[config.mk]
export PLATFORM = asap7
export DESIGN_NAME = bc_judge
export DESIGN_NICKNAME = d
export VERILOG_FILES = /design/src/rtl/bc_pkg.sv /design/src/rtl/bc_digit_score.sv /design/src/rtl/bc_judge.sv
export SDC_FILE = /design/constraint.sdc
export NUM_CORES = 1
export LEC_CHECK = 0
export ABC_CLOCK_PERIOD_IN_PS = 890
export BUFFER_PORTS_ARGS = -buffer_cell BUFx2_ASAP7_75t_R
export CAP_MARGIN = 20
export CORE_UTILIZATION = 35
export CORNER = TC
export CTS_CLUSTER_DIAMETER = 40
export DETAILED_ROUTE_END_ITERATION = 8
export GPL_TIMING_DRIVEN = 1
export HOLD_SLACK_MARGIN = 2.0
export PLACE_DENSITY = 0.54
export SYNTH_ARGS = -nofsm -noshare
export SYNTH_HDL_FRONTEND = slang
export SYNTH_SLANG_ARGS = --single-unit
export TNS_END_PERCENT = 50
[constraint.sdc]
# times in ps, capacitances in fF
create_clock -name clk -period 890 [get_ports clk]
set_input_delay 0 -clock clk [delete_from_list [all_inputs] [get_ports clk]]
set_output_delay 0 -clock clk [all_outputs]
set_load 10 [all_outputs]
[src/rtl/bc_pkg.sv]
// -----------------------------------------------------------------------------
// bc_pkg
// Purpose : Shared types and constants for the Bulls & Cows codemaker (judge).
//           This package holds the digit types, the judge FSM state encoding and
//           the secret validity check.
// Contents: DIGITS, MAX_DIGIT, digit_t, digits_t, judge_state_e, secret_valid()
// -----------------------------------------------------------------------------
package bc_pkg;

    localparam int     DIGITS    = 4;
    localparam logic [3:0] MAX_DIGIT = 4'd9;

    typedef logic [3:0] digit_t;
    // Index 0 is digit position 0.
    typedef digit_t [DIGITS-1:0] digits_t;

    typedef enum logic [2:0] {
        ST_IDLE,
        ST_READY,
        ST_SCORE,
        ST_PUBLISH,
        ST_ACK,
        ST_WON,
        ST_LOST
    } judge_state_e;

    // A secret is playable only if every digit is decimal and no digit repeats.
    // Distinct digits guarantee each guess digit is at most one bull or one cow.
    function automatic logic secret_valid(input digits_t s);
        logic ok;
        ok = 1'b1;
        for (int i = 0; i < DIGITS; i++) begin
            if (s[i] > MAX_DIGIT) ok = 1'b0;
            for (int k = i + 1; k < DIGITS; k++) begin
                if (s[i] == s[k]) ok = 1'b0;
            end
        end
        return ok;
    endfunction

endpackage

[src/rtl/bc_digit_score.sv]
// -----------------------------------------------------------------------------
// bc_digit_score
// Purpose : Combinational score of one guess digit against the whole secret.
// Ports   : g_j     in  guess digit at position j
//           j       in  position of g_j (0..3)
//           secret  in  the four secret digits
//           is_bull out g_j equals the secret digit at position j
//           is_cow  out g_j appears in the secret, but only at another position
//           is_bad  out g_j is not a decimal digit (>9); such digits never match
// -----------------------------------------------------------------------------
module bc_digit_score
    import bc_pkg::*;
(
    input  digit_t      g_j,
    input  logic [1:0]  j,
    input  digits_t     secret,
    output logic        is_bull,
    output logic        is_cow,
    output logic        is_bad
);

    logic in_other;

    // NOTE: every output of a combinational block is assigned a default at the
    // top so no path leaves it unassigned, which would infer a latch.
    always_comb begin
        is_bad   = (g_j > MAX_DIGIT);
        in_other = 1'b0;
        for (int k = 0; k < DIGITS; k++) begin
            if ((2'(k) != j) && (secret[k] == g_j)) in_other = 1'b1;
        end
        is_bull = !is_bad && (g_j == secret[j]);
        is_cow  = !is_bad && !is_bull && in_other;
    end

endmodule

[src/rtl/bc_judge.sv]
// -----------------------------------------------------------------------------
// bc_judge
// Purpose : Codemaker side of the Bulls & Cows frame protocol. Holds a 4-digit
//           secret, accepts one guess per write_frame/frame_written four-phase
//           handshake, scores it one digit per cycle and publishes bulls/cows.
//           Also tracks the guess count and the win/loss outcome.
// Ports   : clk, rst                 clock, asynchronous active-high reset
//           secret_load, secret_in_* 1-cycle load strobe and secret digits
//           guessed_number_*         guess digits, sampled at capture
//           write_frame              solver request (guess valid)
//           frame_written            score valid / request acknowledged
//           bulls, cows              last published score (0..4 each)
//           guess_count              guesses scored this game, saturating
//           won, lost                game outcome levels
//           secret_err               1-cycle pulse on a rejected secret_load
//           bad_digit                last scored guess contained a digit >9
// -----------------------------------------------------------------------------
module bc_judge
    import bc_pkg::*;
#(
    parameter int MAX_GUESSES = 16,
    parameter int CNT_W       = 8
)(
    input  logic             clk,
    input  logic             rst,
    input  logic             secret_load,
    input  logic [3:0]       secret_in_0,
    input  logic [3:0]       secret_in_1,
    input  logic [3:0]       secret_in_2,
    input  logic [3:0]       secret_in_3,
    input  logic [3:0]       guessed_number_0,
    input  logic [3:0]       guessed_number_1,
    input  logic [3:0]       guessed_number_2,
    input  logic [3:0]       guessed_number_3,
    input  logic             write_frame,
    output logic             frame_written,
    output logic [2:0]       bulls,
    output logic [2:0]       cows,
    output logic [CNT_W-1:0] guess_count,
    output logic             won,
    output logic             lost,
    output logic             secret_err,
    output logic             bad_digit
);

    judge_state_e     state_q, state_d;
    digits_t          secret_q, secret_d;
    digits_t          guess_q, guess_d;
    logic [1:0]       j_q, j_d;
    logic [2:0]       bulls_acc_q, bulls_acc_d;
    logic [2:0]       cows_acc_q, cows_acc_d;
    logic             bad_acc_q, bad_acc_d;
    logic [2:0]       bulls_q, bulls_d;
    logic [2:0]       cows_q, cows_d;
    logic             bad_q, bad_d;
    logic             fw_q, fw_d;
    logic [CNT_W-1:0] cnt_q, cnt_d;
    logic             err_q, err_d;

    digits_t secret_in;
    digits_t guess_in;
    logic    is_bull, is_cow, is_bad;
    logic    load_allowed;

    assign secret_in = {secret_in_3, secret_in_2, secret_in_1, secret_in_0};
    assign guess_in  = {guessed_number_3, guessed_number_2,
                        guessed_number_1, guessed_number_0};

    bc_digit_score u_score (
        .g_j     (guess_q[j_q]),
        .j       (j_q),
        .secret  (secret_q),
        .is_bull (is_bull),
        .is_cow  (is_cow),
        .is_bad  (is_bad)
    );

    // A new secret may only replace the old one when no guess is in flight.
    assign load_allowed = (state_q == ST_IDLE) || (state_q == ST_WON) ||
                          (state_q == ST_LOST);

    // -------------------------------------------------------------------------
    // State register (and datapath registers)
    // -------------------------------------------------------------------------
    // NOTE: sequential state uses non-blocking assignments so every flop samples
    // the values from before the edge, independent of statement order.
    // NOTE: this block has no memories, so every flop is reset; frame_written
    // therefore drops as soon as rst rises, with no clock edge needed.
    always_ff @(posedge clk or posedge rst) begin
        if (rst) begin
            state_q     <= ST_IDLE;
            secret_q    <= '0;
            guess_q     <= '0;
            j_q         <= '0;
            bulls_acc_q <= '0;
            cows_acc_q  <= '0;
            bad_acc_q   <= 1'b0;
            bulls_q     <= '0;
            cows_q      <= '0;
            bad_q       <= 1'b0;
            fw_q        <= 1'b0;
            cnt_q       <= '0;
            err_q       <= 1'b0;
        end else begin
            state_q     <= state_d;
            secret_q    <= secret_d;
            guess_q     <= guess_d;
            j_q         <= j_d;
            bulls_acc_q <= bulls_acc_d;
            cows_acc_q  <= cows_acc_d;
            bad_acc_q   <= bad_acc_d;
            bulls_q     <= bulls_d;
            cows_q      <= cows_d;
            bad_q       <= bad_d;
            fw_q        <= fw_d;
            cnt_q       <= cnt_d;
            err_q       <= err_d;
        end
    end

    // -------------------------------------------------------------------------
    // Next-state and datapath update
    // -------------------------------------------------------------------------
    always_comb begin
        state_d     = state_q;
        secret_d    = secret_q;
        guess_d     = guess_q;
        j_d         = j_q;
        bulls_acc_d = bulls_acc_q;
        cows_acc_d  = cows_acc_q;
        bad_acc_d   = bad_acc_q;
        bulls_d     = bulls_q;
        cows_d      = cows_q;
        bad_d       = bad_q;
        fw_d        = fw_q;
        cnt_d       = cnt_q;
        err_d       = 1'b0;

        if (secret_load && load_allowed) begin
            if (secret_valid(secret_in)) begin
                secret_d = secret_in;
                cnt_d    = '0;
                bulls_d  = '0;
                cows_d   = '0;
                state_d  = ST_READY;
            end else begin
                err_d = 1'b1;
            end
        end

        unique case (state_q)
            ST_IDLE, ST_WON, ST_LOST: ; // only secret_load acts here
            ST_READY: begin
                if (write_frame) begin
                    guess_d     = guess_in;
                    bulls_acc_d = '0;
                    cows_acc_d  = '0;
                    bad_acc_d   = 1'b0;
                    j_d         = '0;
                    state_d     = ST_SCORE;
                end
            end
            ST_SCORE: begin
                bulls_acc_d = bulls_acc_q + 3'(is_bull);
                cows_acc_d  = cows_acc_q + 3'(is_cow);
                bad_acc_d   = bad_acc_q | is_bad;
                j_d         = j_q + 2'd1;
                if (j_q == 2'd3) state_d = ST_PUBLISH;
            end
            ST_PUBLISH: begin
                bulls_d = bulls_acc_q;
                cows_d  = cows_acc_q;
                bad_d   = bad_acc_q;
                fw_d    = 1'b1;
                if (cnt_q != '1) cnt_d = cnt_q + 1'b1;
                state_d = ST_ACK;
            end
            ST_ACK: begin
                // Hold the acknowledge until the solver releases its request;
                // a win on the final guess beats the loss.
                if (!write_frame) begin
                    fw_d = 1'b0;
                    if (bulls_q == 3'd4)                     state_d = ST_WON;
                    else if (cnt_q == CNT_W'(MAX_GUESSES))   state_d = ST_LOST;
                    else                                      state_d = ST_READY;
                end
            end
            default: state_d = ST_IDLE;
        endcase
    end

    // -------------------------------------------------------------------------
    // Outputs
    // -------------------------------------------------------------------------
    always_comb begin
        won           = (state_q == ST_WON);
        lost          = (state_q == ST_LOST);
        frame_written = fw_q;
        bulls         = bulls_q;
        cows          = cows_q;
        guess_count   = cnt_q;
        secret_err    = err_q;
        bad_digit     = bad_q;
    end

endmodule

# --- After elaboration in Yosys (flattened, before gate mapping) ---
# Cells that the tools add are included.
word_totals:
  word_cells: 126
  reg_bits: 61
  in_bits: 36
classes:
  n_lt_le_gt_ge: 6
  bitwise: 1
  reduce_logical: 24
  addsub: 4
  eq_ne: 26
  mux: 46
op_table:
  columns: ["op", "n"]
  rows:
  - ["== test 4 bit", 11]
  - ["2-to-1 mux 3 bit", 12]
  - ["2-to-1 mux 8 bit", 4]
  - ["greater-than comparator 4 bit, second input constant", 5]
  - ["2-to-1 mux 1 bit", 19]
  - ["binary-select mux 4 bit (select 2 bit)", 2]
  - ["one-hot mux 3 bit (5 select lines)", 1]
  - ["== test 3 bit, second input constant", 4]
  - ["one-hot mux 3 bit (2 select lines)", 2]
  - ["AND reduction 2 bit", 5]
  - ["nonzero test 2 bit", 5]
  - ["adder 8 x 1 -> 8 bit, second input constant", 1]
  - ["== test 8 x 5 -> 1 bit, second input constant", 1]
  - ["logical AND 1 bit", 8]
  - ["2-to-1 mux 4 bit", 2]
  - ["!= test 8 bit, second input constant", 1]
  - ["adder 3 x 1 -> 3 bit", 2]
  - ["== test 3 x 2 -> 1 bit, second input constant", 2]
  - ["!= test 2 bit, first input constant", 2]
  - ["!= test 2 bit, second input constant", 2]
  - ["one-hot mux 1 bit (2 select lines)", 2]
  - ["one-hot mux 2 bit (2 select lines)", 1]
  - ["== test 3 x 1 -> 1 bit, second input constant", 1]
  - ["logical NOT 3 bit", 1]
  - ["other kinds (9)", 11]

# --- Depth between registers and ports, before layout ---
# Gate-level depths: netlist of run 1.
logic_depth:
  ltp_word: 16
  mapped_depth: 9
  depth_no_buf: 7

# --- By module ---
# From an unflattened synthesis of run 1, not the netlist that was laid out.
unflattened:
  cells_unflattened: 434
  hier_area_um2: 59.632
by_module_without_submodules:
  columns: ["module", "n_inst", "seq_area_each_um2", "area_per_inst_um2", "cells_each"]
  rows:
  - ["bc_judge", 1, 23.124, 51.161, 358]
  - ["bc_digit_score", 1, 0.000, 8.471, 76]

# --- Least setup slack after synthesis of run 1 ---
# Ideal clock, no wire load.
synth_path:
  kind: "reg2reg"
  start: "reg j_q[0]"
  end: "reg cows_acc_q[1]"
  setup_ps: 8.4
  setup_slack_ps: 554.7
  synth_period_minus_slack_ps: 335.3
  path_stages_with_launch: 9
  path_buffers: 1
  arrival_ps: 327.0
  required_ps: 881.6
  path_cell_list: "DFFASRHQNx1 > BUFx12f > INVx4 > AOI211x1 > OR4x1 > AO211x2 > OA211x2 > OA211x2 > AO21x2"
synth_via:
  elab_chain_len: 11
synth_lines:
  columns: ["element", "line", "text"]
  rows:
  - ["start: declaration", "bc_judge.sv:49", "logic [1:0] j_q, j_d;"]
  - ["start signal: assignment", "bc_judge.sv:108", "j_q <= j_d;"]
  - ["binary-select mux 4 bit (select 2 bit)", "bc_judge.sv:70", ".g_j (guess_q[j_q]),"]
  - ["2-to-1 mux 4 bit (not written as such)", "bc_judge.sv:70", null]
  - ["== test 4 bit", "bc_digit_score.sv:30", "if ((2'(k) != j) && (secret[k] == g_j)) in_other = 1'b1;"]
  - ["logical AND 1 bit", "bc_digit_score.sv:30", null]
  - ["2-to-1 mux 1 bit (4 in a row)", "bc_digit_score.sv:30", null]
  - ["logical AND 1 bit (*)", "bc_digit_score.sv:33", "is_cow = !is_bad && !is_bull && in_other;"]
  - ["adder 3 x 1 -> 3 bit (*)", "bc_judge.sv:165", "cows_acc_d = cows_acc_q + 3'(is_cow);"]
  - ["one-hot mux 3 bit (2 select lines) (*)", "bc_judge.sv:151", "unique case (state_q)"]
  - ["end signal: assignment", "bc_judge.sv:110", "cows_acc_q <= cows_acc_d;"]
  - ["end: declaration", "bc_judge.sv:51", "logic [2:0] cows_acc_q, cows_acc_d;"]
# Every way passes the cells marked *; elsewhere a longest branch is shown, timed or not. The select of a mux whose other input is x is not followed.
# A chain may end at the register's enable or synchronous reset.

# --- Worst setup path after layout of run 1 ---
layout_path:
  start: "reg j_q[1]"
  end: "reg cows_acc_q[1]"
# The elaborated chain is that of the path after synthesis.

==> impl_metrics.toml, run 1 <==
[critical_path]
reg2reg_depth = 7
crit_top_cell = "OA211x2"
cp-startpoint = "j_q[1]"
r2r_slack_ps = 445
crit_type = "reg2reg"
crit_arrival_ps = 502
slowest_delay_ps = 147
cp_max_fo = 26
cp_cell_sequence = "INVx4 > OA211x2 > OR2x2 > XOR2x2 > AO33x2 > OA211x2 > AO21x2"
reg2reg_from = "j_q[1]"
crit_slowest_cell = "DFFASRHQNx1"
cp-end-kind = "flip-flop"
worstReg2RegEnd = "cows_acc_q[1]"
cp.required_ps = 948
start_kind = "flip-flop"

[route]
dr.pass1.iters = 3
detail_route.vias_per_cell = 6.512
highest_layer = "M5"
drc_errors = 0
totalWireLength_um = 1405
wl_m4_um = 81
vias = 5053
ant_nets = 0
drt-initial-drc-count = 91
wl_m2_um = 576
wl_m3_um = 701
wire_per_inst_um = 1.811

[floorplanning]
design.die.area_um2 = 246.9
die_x_um = 15.71
rows = 50
start_util_pct = 35.69
fp.dieH_um = 15.71
core_um2 = 184.4
io-pin-count = 55

[synthesis]
synth_seq_cells = 61
ys_seq_area_share_pct = 35.13
synthArstFlopShare_pct = 100.0
ys.flop_type = "DFFASRHQNx1"
syn_avg_cell_area_um2 = 0.1392
yosys.cell_types.count = 44
ys_top_cells_by_area = "DFFASRHQNx1 35%, OA21x2 7.4%, NAND2x1 6.0%, XNOR2x2 5.8%, AO21x1 4.3%"
synth.most_common_cell = "DFFASRHQNx1"
synthTopCellsByCount = "61 x DFFASRHQNx1, 50 x INVx1, 48 x OA21x2"
yosysWarnings = 1
synth.largest_area_cell = "DFFASRHQNx1"
synth_area_um2 = 65.83
synthCells = 473
netlist.area_leader.share_pct = 35.13

[clock_network]
cts-root-buf = "BUFx4"
cts_buffer_depth = 2
cts.repair.resized = 0
numCtsBuffers = 9
h-tree-depth = 3
ctsHoldBuffers = 90
clk_pin_slew_ps = 21
cts_tree = "built"
postCtsSetupRepairBufs = 0
clkLatencyLatePin_ps = 63
cts.sinks = 61

[grt]
grt_util_all_layers_pct = 7.163
overflow = 0
grt_pass1_vias = 4828
grt_max_degree = 62
grt_pass1_wl_um = 2277

[hold_path]
min_to = "secret_q[6]"
hold_class = "in2reg"
hold_start = "secret_in_1[2]"
hold_depth = 4

[timing]
drv_slew = 0
hold_violations = 0
setup-tns-final_ps = 0
fmax_mhz = 2249
rsz0062_at_grt = "no"
clock_skew_ps = 4.351
hold_slack_ps = 4.860
period_share_pct = 49.96
setup_violations = 0
tightest_slew_ps = 247.8
max_slew_margin_pct = 22.56
timing.final.crit_period_ps = 444.6

[pwr]
cellPowerDensity_nw_per_um2 = 7815
peakVddDrop_mv = 1.691
p_leak_uw = 0.05871

[place]
io_buffers = 54
gp_congestion = 0.5580
hpwl_um = 994.8

[finish]
n_antenna_cell = 0
drive_gt1_share_pct = 47.49
area.growth.synth_to_final_pct = 24.19
layout.nets = 707

[run]
drv_cap = 0

[outcome]
status = "completed"
worst max-delay path: cells and delay by family, from the launching register on:
family	cells	cell delay, ps
xor+xnor	1	29
flops	1	147
simple gates	1	36
compound gates	4	174
buf+inv	1	48
where the power goes:
part / internal (uW) / leakage (uW) / switching (uW) / total [uW]
clock network: 34.3 / 0.00224 / 30.5 / 64.9
registers: 131 / 0.0108 / 48.0 / 179
logic: 196 / 0.0456 / 199 / 395
flip-flops by register name (all words and copies together) (netlist names):
register / count
guess_q: 16
secret_q: 16
guess_count: 8
bulls: 3
bulls_acc_q: 3
cows: 3
cows_acc_q: 3
state_q: 3
j_q: 2
bad_acc_q: 1
bad_digit: 1
frame_written: 1
secret_err: 1
layout make-up:
cell class                      count  area, um^2
Fill cell                        1010       102.7
Multi-Input combinational cell    334       37.73
Sequential cell                    61       23.12
Timing Repair Buffer              152       11.12
Tap cell                          100       2.916
Tie cell                           61       2.668
Inverter                           52       2.377
Clock buffer                       14       1.648
Clock inverter                      2      0.1604
metal layers:
| layer | global-route usage (%) | vias to the layer above |
|---|---|---|
| M1 | - | 1990 |
| M2 | 16.33 | 2822 |
| M3 | 14.45 | 196 |
| M4 | 1.780 | 45 |
| M5 | 2.333 | 0 |
| M6 | 0 | 0 |
| M7 | 0 | - |
through the flow:
| step | power (uW) | std cells | setup WS [ps] | util (%) | area [um^2] |
|---|---|---|---|---|---|
| CTS | 640.1 | 771 | 445.3 | 44.13 | 81.39 |
| global placement | 552.3 | 665 | 453.4 | 39.59 | 73.02 |
| detailed placement | 555.7 | 665 | 448.2 | 39.59 | 73.02 |
| global route | 664.5 | 776 | 429.4 | 44.32 | 81.75 |
| floorplan | 524.4 | 533 | 554.7 | - | 68.45 |
| finish | 638.9 | 776 | 445.4 | 44.32 | 81.75 |
cells by family after synthesis:
group / Yosys count / share of synthesized area, %
simple gates: 143 / 20.09
flops: 61 / 35.13
buf+inv: 77 / 7.486
compound gates: 154 / 28.19
xor+xnor: 37 / 9.037
other cells: 1 / 0.06645
placed cells by master (no fill, tap or decap), types with 14 or more instances in the layout:
| cell type | Yosys | final |
|---|---|---|
| AND3x1 | 23 | 23 |
| AO21x1 | 32 | 32 |
| BUFx2 | 16 | 151 |
| DFFASRHQNx1 | 61 | 61 |
| INVx1 | 50 | 49 |
| NAND2x1 | 45 | 45 |
| OA211x2 | 21 | 21 |
| OA21x2 | 48 | 48 |
| OR2x2 | 15 | 15 |
| OR3x1 | 14 | 14 |
| TIEHIx1 | 1 | 61 |
| XNOR2x2 | 24 | 24 |
worst max path at each step:
stage | to | slack (ps)
3_3_place_gp | cows_acc_q[1] | 453
6_report | cows_acc_q[1] | 445
3_5_place_dp | cows_acc_q[1] | 448
5_1_grt | cows_acc_q[1] | 429
2_1_floorplan | cows_acc_q[1] | 555
4_1_cts | cows_acc_q[1] | 445
Power figures use the tool's default switching activity.
==> run 2: changes to the inputs <==
Settings changed: ABC_AREA set to 1, ABC_CLOCK_PERIOD_IN_PS 890 to 370, PLACE_DENSITY 0.54 to 0.56.
Clock period 890 ps to 370 ps, I/O delays scaled along.
==> run 2 against run 1 <==
  * Clock power grew 130%
  * Critical endpoint is now bulls_acc_q[2]
  * Cell count increased by 7.9%
  * Die area shrank 1.6%
  * First-iteration DRC count is 32% higher
  * Largest cell class unchanged
  * Non-clock buffer count up 18
  * Maximum frequency rose by 22%
  * Global-route usage is 0.068 points lower
==> impl_metrics.toml, run 2 <==
[critical_path]
crit_family = "simple AND/OR/NAND/NOR gates"
start_kind = "flip-flop"
crit_arrival_ps = 411
r2r_slack_ps = 4
worst-path-buf-inv = 3
crit_slowest_cell = "DFFASRHQNx1"
cp-end-kind = "flip-flop"
crit_type = "reg2reg"
cp.required_ps = 415
cp_max_fo = 7
slowest_delay_ps = 85
cp_cell_sequence = "INVx3 > BUFx3 > NOR2x1 > OAI21x1 > NAND2x2 > INVx2 > XOR2x1 > NAND2x1 > NOR2x1 > AND4x2 > AND2x4 > NAND2x1 > NAND2x2"

[clock_network]
cts-root-buf = "BUFx4"
cts_tree = "built"
numCtsBuffers = 9
h-tree-depth = 3
cts_buffer_depth = 2
clkLatencyLatePin_ps = 64
clk_pin_slew_ps = 22
cts.sinks = 61

[grt]
grt_pass1_vias = 4774
overflow = 0
grt_max_degree = 41
grt_util_all_layers_pct = 7.095
grt_pass1_wl_um = 2276

[synthesis]
synth_area_um2 = 64.59
yosysWarnings = 1
netlist.area_leader.share_pct = 35.80
ys_top_cells_by_area = "DFFASRHQNx1 36%, NOR2x1 8.7%, AO21x1 6.6%, XOR2x2 6.2%, INVx1 6.2%"
ys.flop_type = "DFFASRHQNx1"
synthCells = 505
ys_seq_area_share_pct = 35.80
synthArstFlopShare_pct = 100.0
synth.most_common_cell = "INVx1"
syn_avg_cell_area_um2 = 0.1279
synth.largest_area_cell = "DFFASRHQNx1"
synth_seq_cells = 61
yosys.cell_types.count = 35
synthTopCellsByCount = "91 x INVx1, 64 x NOR2x1, 61 x DFFASRHQNx1"

[timing]
clock_skew_ps = 4.610
timing.final.crit_period_ps = 365.8
max_slew_margin_pct = 45.29
drv_slew = 0
tightest_slew_ps = 175.1
rsz0062_at_grt = "yes"
fmax_mhz = 2734
setup_violations = 0
period_share_pct = 98.85
hold_violations = 0
setup_ws_ps = 4.246

[finish]
area.growth.synth_to_final_pct = 30.11
n_antenna_cell = 0
final_common_cell = "BUFx2"
drive_gt1_share_pct = 34.46
layout.nets = 768
fill_cells = 999
final_cell_mix = "141 x BUFx2, 90 x INVx1, 61 x DFFASRHQNx1, 61 x TIEHIx1, 59 x NOR2x1"
fin_cells = 837

[hold_path]
hold_class = "in2reg"

[route]
detail_route.vias_per_cell = 5.934
wl_m4_um = 70
ant_nets = 0
drt-initial-drc-count = 120
dr.pass1.iters = 3
drc_errors = 0
vias = 4967
wl_m2_um = 612
totalWireLength_um = 1369
wl_m3_um = 653
wire_per_inst_um = 1.636

[floorplanning]
rows = 50
fp.dieH_um = 15.58
die_x_um = 15.58
io-pin-count = 55
design.die.area_um2 = 242.9
core_um2 = 183.0
start_util_pct = 35.30

[place]
place_ws_ps = -8.050
hpwl_um = 1052
gp_congestion = 0.5662
io_buffers = 54
placedCellCount = 719

[outcome]
status = "completed"

[pwr]
peakVddDrop_mv = 3.816
finalPower_uw = 1542
p_leak_uw = 0.06025
cellPowerDensity_nw_per_um2 = 18350

[run]
drv_cap = 0
-- run 2: cell types whose count changed after synthesis, sizes merged, moves of 11 or more --
cell and delta:
AOI21 +11, OA211 -21, XOR2 +14, INV +42
AO21 +15, NAND3 +14, AOI211 -13, BUF -11
NOR2 +59, OAI21 +19, XNOR2 -17, OR2 -13
OA21 -45
-- run 2: logic make-up (layout without fill, tap and decap cells) --
family | after synthesis | after routing | share of synthesized area (%)
other | 1 | 61 | 0.06772
buffers and inverters | 108 | 280 | 8.442
DFF | 61 | 61 | 35.80
AOI/OAI and AO/OA | 114 | 114 | 19.05
xor gates and xnor gates | 34 | 34 | 8.465
and+or+nand+nor | 187 | 187 | 28.17
-- run 2: final cells by class --
| cell class | instances | area [um^2] | share of cell area [%] |
|---|---|---|---|
| tap | 100 | 2.916 | 3.470 |
| timing repair buffer | 170 | 13.06 | 15.54 |
| sequential | 61 | 23.12 | 27.52 |
| multi-input combinational | 335 | 36.32 | 43.22 |
| clock buffer | 12 | 1.400 | 1.666 |
| tie | 61 | 2.668 | 3.175 |
| clock inverter | 4 | 0.3499 | 0.4164 |
| inverter | 94 | 4.199 | 4.997 |
-- run 2: path summary, 6_finish.rpt --
path / startpoint / cells past startpoint / to
worst max-delay path: j_q[0] / 13 / bulls_acc_q[2]
worst max register to register: j_q[0] / 13 / bulls_acc_q[2]
worst min-delay path: secret_in_2[3] / 5 / secret_q[11]
worst min register to register: cows[2] / 1 / cows[2]
max in group asynchronous: rst / 5 / guess_q[5]
min in group asynchronous: rst / 4 / bad_digit
-- run 2: metal layers --
layer / share of wire, % / GRT usage [%] / vias up
M7: 0 / 0 / -
M6: 0 / 0 / 0
M5: 2.4 / 1.657 / 0
M4: 5.1 / 1.723 / 33
M3: 48 / 13.91 / 170
M2: 45 / 17.35 / 2757
M1: - / - / 2007
-- run 2: worst register-to-register path: stages, from the launching register on --
cell and delay [ps]:
DFFASRHQNx1 85, INVx3 17, BUFx3 25, NOR2x1 14, OAI21x1 22, NAND2x2 25
INVx2 15, XOR2x1 23, NAND2x1 18, NOR2x1 14, AND4x2 41, AND2x4 25
NAND2x1 13, NAND2x2 13
-- run 2: timing repair --
action                                  CTS  global route
setup buffers                             2            14
gates cloned                              0             1
pin swaps                                 0             6
endpoints found under the hold margin    74             0
hold buffers                             85             0
gates resized for setup                   0             7
endpoints found under the setup margin    3             4
-- run 2: report_power, final --
part | switching (uW) | leakage, uW | total [uW] | internal [uW]
sequential | 83.3 | 0.00987 | 385 | 302
combinational | 599 | 0.0482 | 1010 | 406
clock | 77.0 | 0.00217 | 151 | 74.0
-- run 2: stage by stage --
stage	TNS, ps	utilization, %	area [um^2]	hold slack, ps
floorplan	0	-	67.21	7.899
global placement	-0.1521	40.53	74.15	25.14
detailed placement	-10.67	40.53	74.15	25.60
CTS	0	44.96	82.27	2.545
global route	-22.82	45.93	84.04	4.255
finish	0	45.93	84.04	4.689
==> run 3: changes to the inputs <==
Settings changed: ABC_AREA 1 to 0, ABC_CLOCK_PERIOD_IN_PS 370 to 330.
Clock period 370 ps to 330 ps, I/O delays scaled along.
==> run 3 against run 2 <==
  * The flow now finishes with violations (negative setup slack)
  * Global-route usage is 0.34 points higher
  * Wire length is 6.2% higher
  * Clock skew is 1.2 ps lower
  * Flip-flop and latch count stayed put
  * Cell count is 0.84% lower
==> impl_metrics.toml, run 3 (same netlist as run 1, synthesis figures left out) <==
[finish]
area.growth.synth_to_final_pct = 32.98
final_cell_mix = "142 x BUFx2, 61 x DFFASRHQNx1, 61 x TIEHIx1, 56 x BUFx3, 49 x INVx1"
drive_gt1_share_pct = 51.64
layout.nets = 762
final_core_util_pct = 47.46
final_common_cell = "BUFx2"
fill_cells = 971
fin_cells = 830
n_antenna_cell = 0

[place]
io_buffers = 54
gp_congestion = 0.5664
hpwl_um = 1093
place_ws_ps = -10.90
placedCellCount = 723

[route]
detail_route.vias_per_cell = 6.373
highest_layer = "M5"
wl_m3_um = 763
drc_errors = 0
drt-initial-drc-count = 98
vias = 5290
ant_nets = 0
wl_m4_um = 81
wire_per_inst_um = 1.752
dr.pass1.iters = 3
wl_m2_um = 574
totalWireLength_um = 1454

[run]
drv_cap = 0

[pwr]
p_sw_uw = 790.6
p_clk_share_pct = 9.8
p_leak_uw = 0.06774
combPwrFrac_pct = 67.5
cellPowerDensity_nw_per_um2 = 22110
peakVddDrop_mv = 5.330
power.internal_uw = 1145
p_seq_share_pct = 22.7
swShare_pct = 40.85

[floorplanning]
rows = 50
die_x_um = 15.71
io-pin-count = 55
core_um2 = 184.4
fp.dieH_um = 15.71
start_util_pct = 35.69
design.die.area_um2 = 246.9

[hold_path]
hold_depth = 4
hold_class = "in2reg"

[grt]
grt_pass1_wl_um = 2387
overflow = 0
grt_util_all_layers_pct = 7.432
grt_max_degree = 62
grt_pass1_vias = 5154

[timing]
clock_skew_ps = 3.399
tightest_slew_ps = 187.2
period_share_pct = 103.4
setup-tns-final_ps = -23.63
hold_violations = 0
setup_violations = 4
max_slew_margin_pct = 41.51
drv_slew = 0
timing.final.crit_period_ps = 341.3
hold_slack_ps = 5.416
rsz0062_at_grt = "yes"
setup_ws_ps = -11.28
fmax_mhz = 2930

[clock_network]
clkLatencyLatePin_ps = 62
cts-root-buf = "BUFx4"
cts.sinks = 61
h-tree-depth = 3
cts_tree = "built"
numCtsBuffers = 9
clk_pin_slew_ps = 20
cts_buffer_depth = 2

[critical_path]
cp-end-kind = "flip-flop"
cp_max_fo = 10
cp.required_ps = 387
crit_arrival_ps = 398
crit_type = "reg2reg"
reg2reg_depth = 9
start_kind = "flip-flop"

[outcome]
violations = "negative setup slack"
status = "complete, but fails checks"
[run 3: cell count changes in the layout (fill, tap and decap cells not counted), moves of 14 or more]
| cell | change |
|---|---|
| NOR2x1 | -53 |
| INVx1 | -41 |
| XNOR2x2 | +16 |
| AO21x1 | -17 |
| OA21x2 | +45 |
| BUFx3 | +30 |
| NAND3x1 | -14 |
| OAI21x1 | -19 |
| OA211x2 | +21 |
[run 3: final timing paths]
path	from	to	slack, ps
max	j_q[0]	cows_acc_q[1]	-11
min	secret_in_1[3]	secret_q[7]	5
max reg2reg	j_q[0]	cows_acc_q[1]	-11
min reg2reg	cows_acc_q[1]	cows[1]	62
max in group asynchronous	rst	guess_q[6]	278
min in group asynchronous	rst	guess_count[2]	6
[run 3: layout make-up]
cell class	count	area, um^2	area share (%)
Inverter	52	2.391	2.732
Multi-Input combinational cell	334	37.88	43.27
Clock inverter	1	0.08748	0.09993
Tie cell	61	2.668	3.048
Tap cell	100	2.916	3.331
Timing Repair Buffer	207	16.56	18.92
Clock buffer	14	1.910	2.182
Sequential cell	61	23.12	26.42
[run 3: what timing repair did]
| item | in CTS | in global routing |
|---|---|---|
| setup buffers | 3 | 0 |
| pin swaps | 1 | 1 |
| hold buffers | 81 | 6 |
| endpoints found under the hold margin | 95 | 6 |
| gates cloned | 2 | 0 |
| endpoints found under the setup margin | 5 | 15 |
| gates resized for setup | 3 | 3 |
[run 3: stage by stage]
stage / total power (uW) / cell area [um^2]
after CTS: 1937 / 87.01
after global placement: 1683 / 78.56
after detailed placement: 1692 / 78.56
after global routing: 2010 / 87.54
after floorplan: 1414 / 68.45
final: 1935 / 87.54
[run 3: metal layers]
| layer | GRT usage (%) | vias to the layer above |
|---|---|---|
| M1 | - | 2100 |
| M2 | 16.36 | 2951 |
| M3 | 15.98 | 204 |
| M4 | 1.908 | 35 |
| M5 | 1.667 | 0 |
| M6 | 0 | 0 |
| M7 | 0 | - |
[run 3: power by group through the flow]
| stage | clock (uW) | combinational, uW | sequential [uW] |
|---|---|---|---|
| 2_1_floorplan | 0 | 965 | 449 |
| 3_3_place_gp | 0 | 1230 | 448 |
| 3_5_place_dp | 0 | 1240 | 448 |
| 4_1_cts | 193 | 1300 | 440 |
| 5_1_grt | 201 | 1360 | 447 |
| 6_report | 190 | 1310 | 439 |
[run 3: critical path: stages, from the launching register on]
cell and delay (ps):
DFFASRHQNx1 64, BUFx6f 29, BUFx6f 23, NAND2x1 8, OA211x2 37, OR4x1 46
AO211x2 30, OA211x2 33, OA211x2 36, AO21x2 26
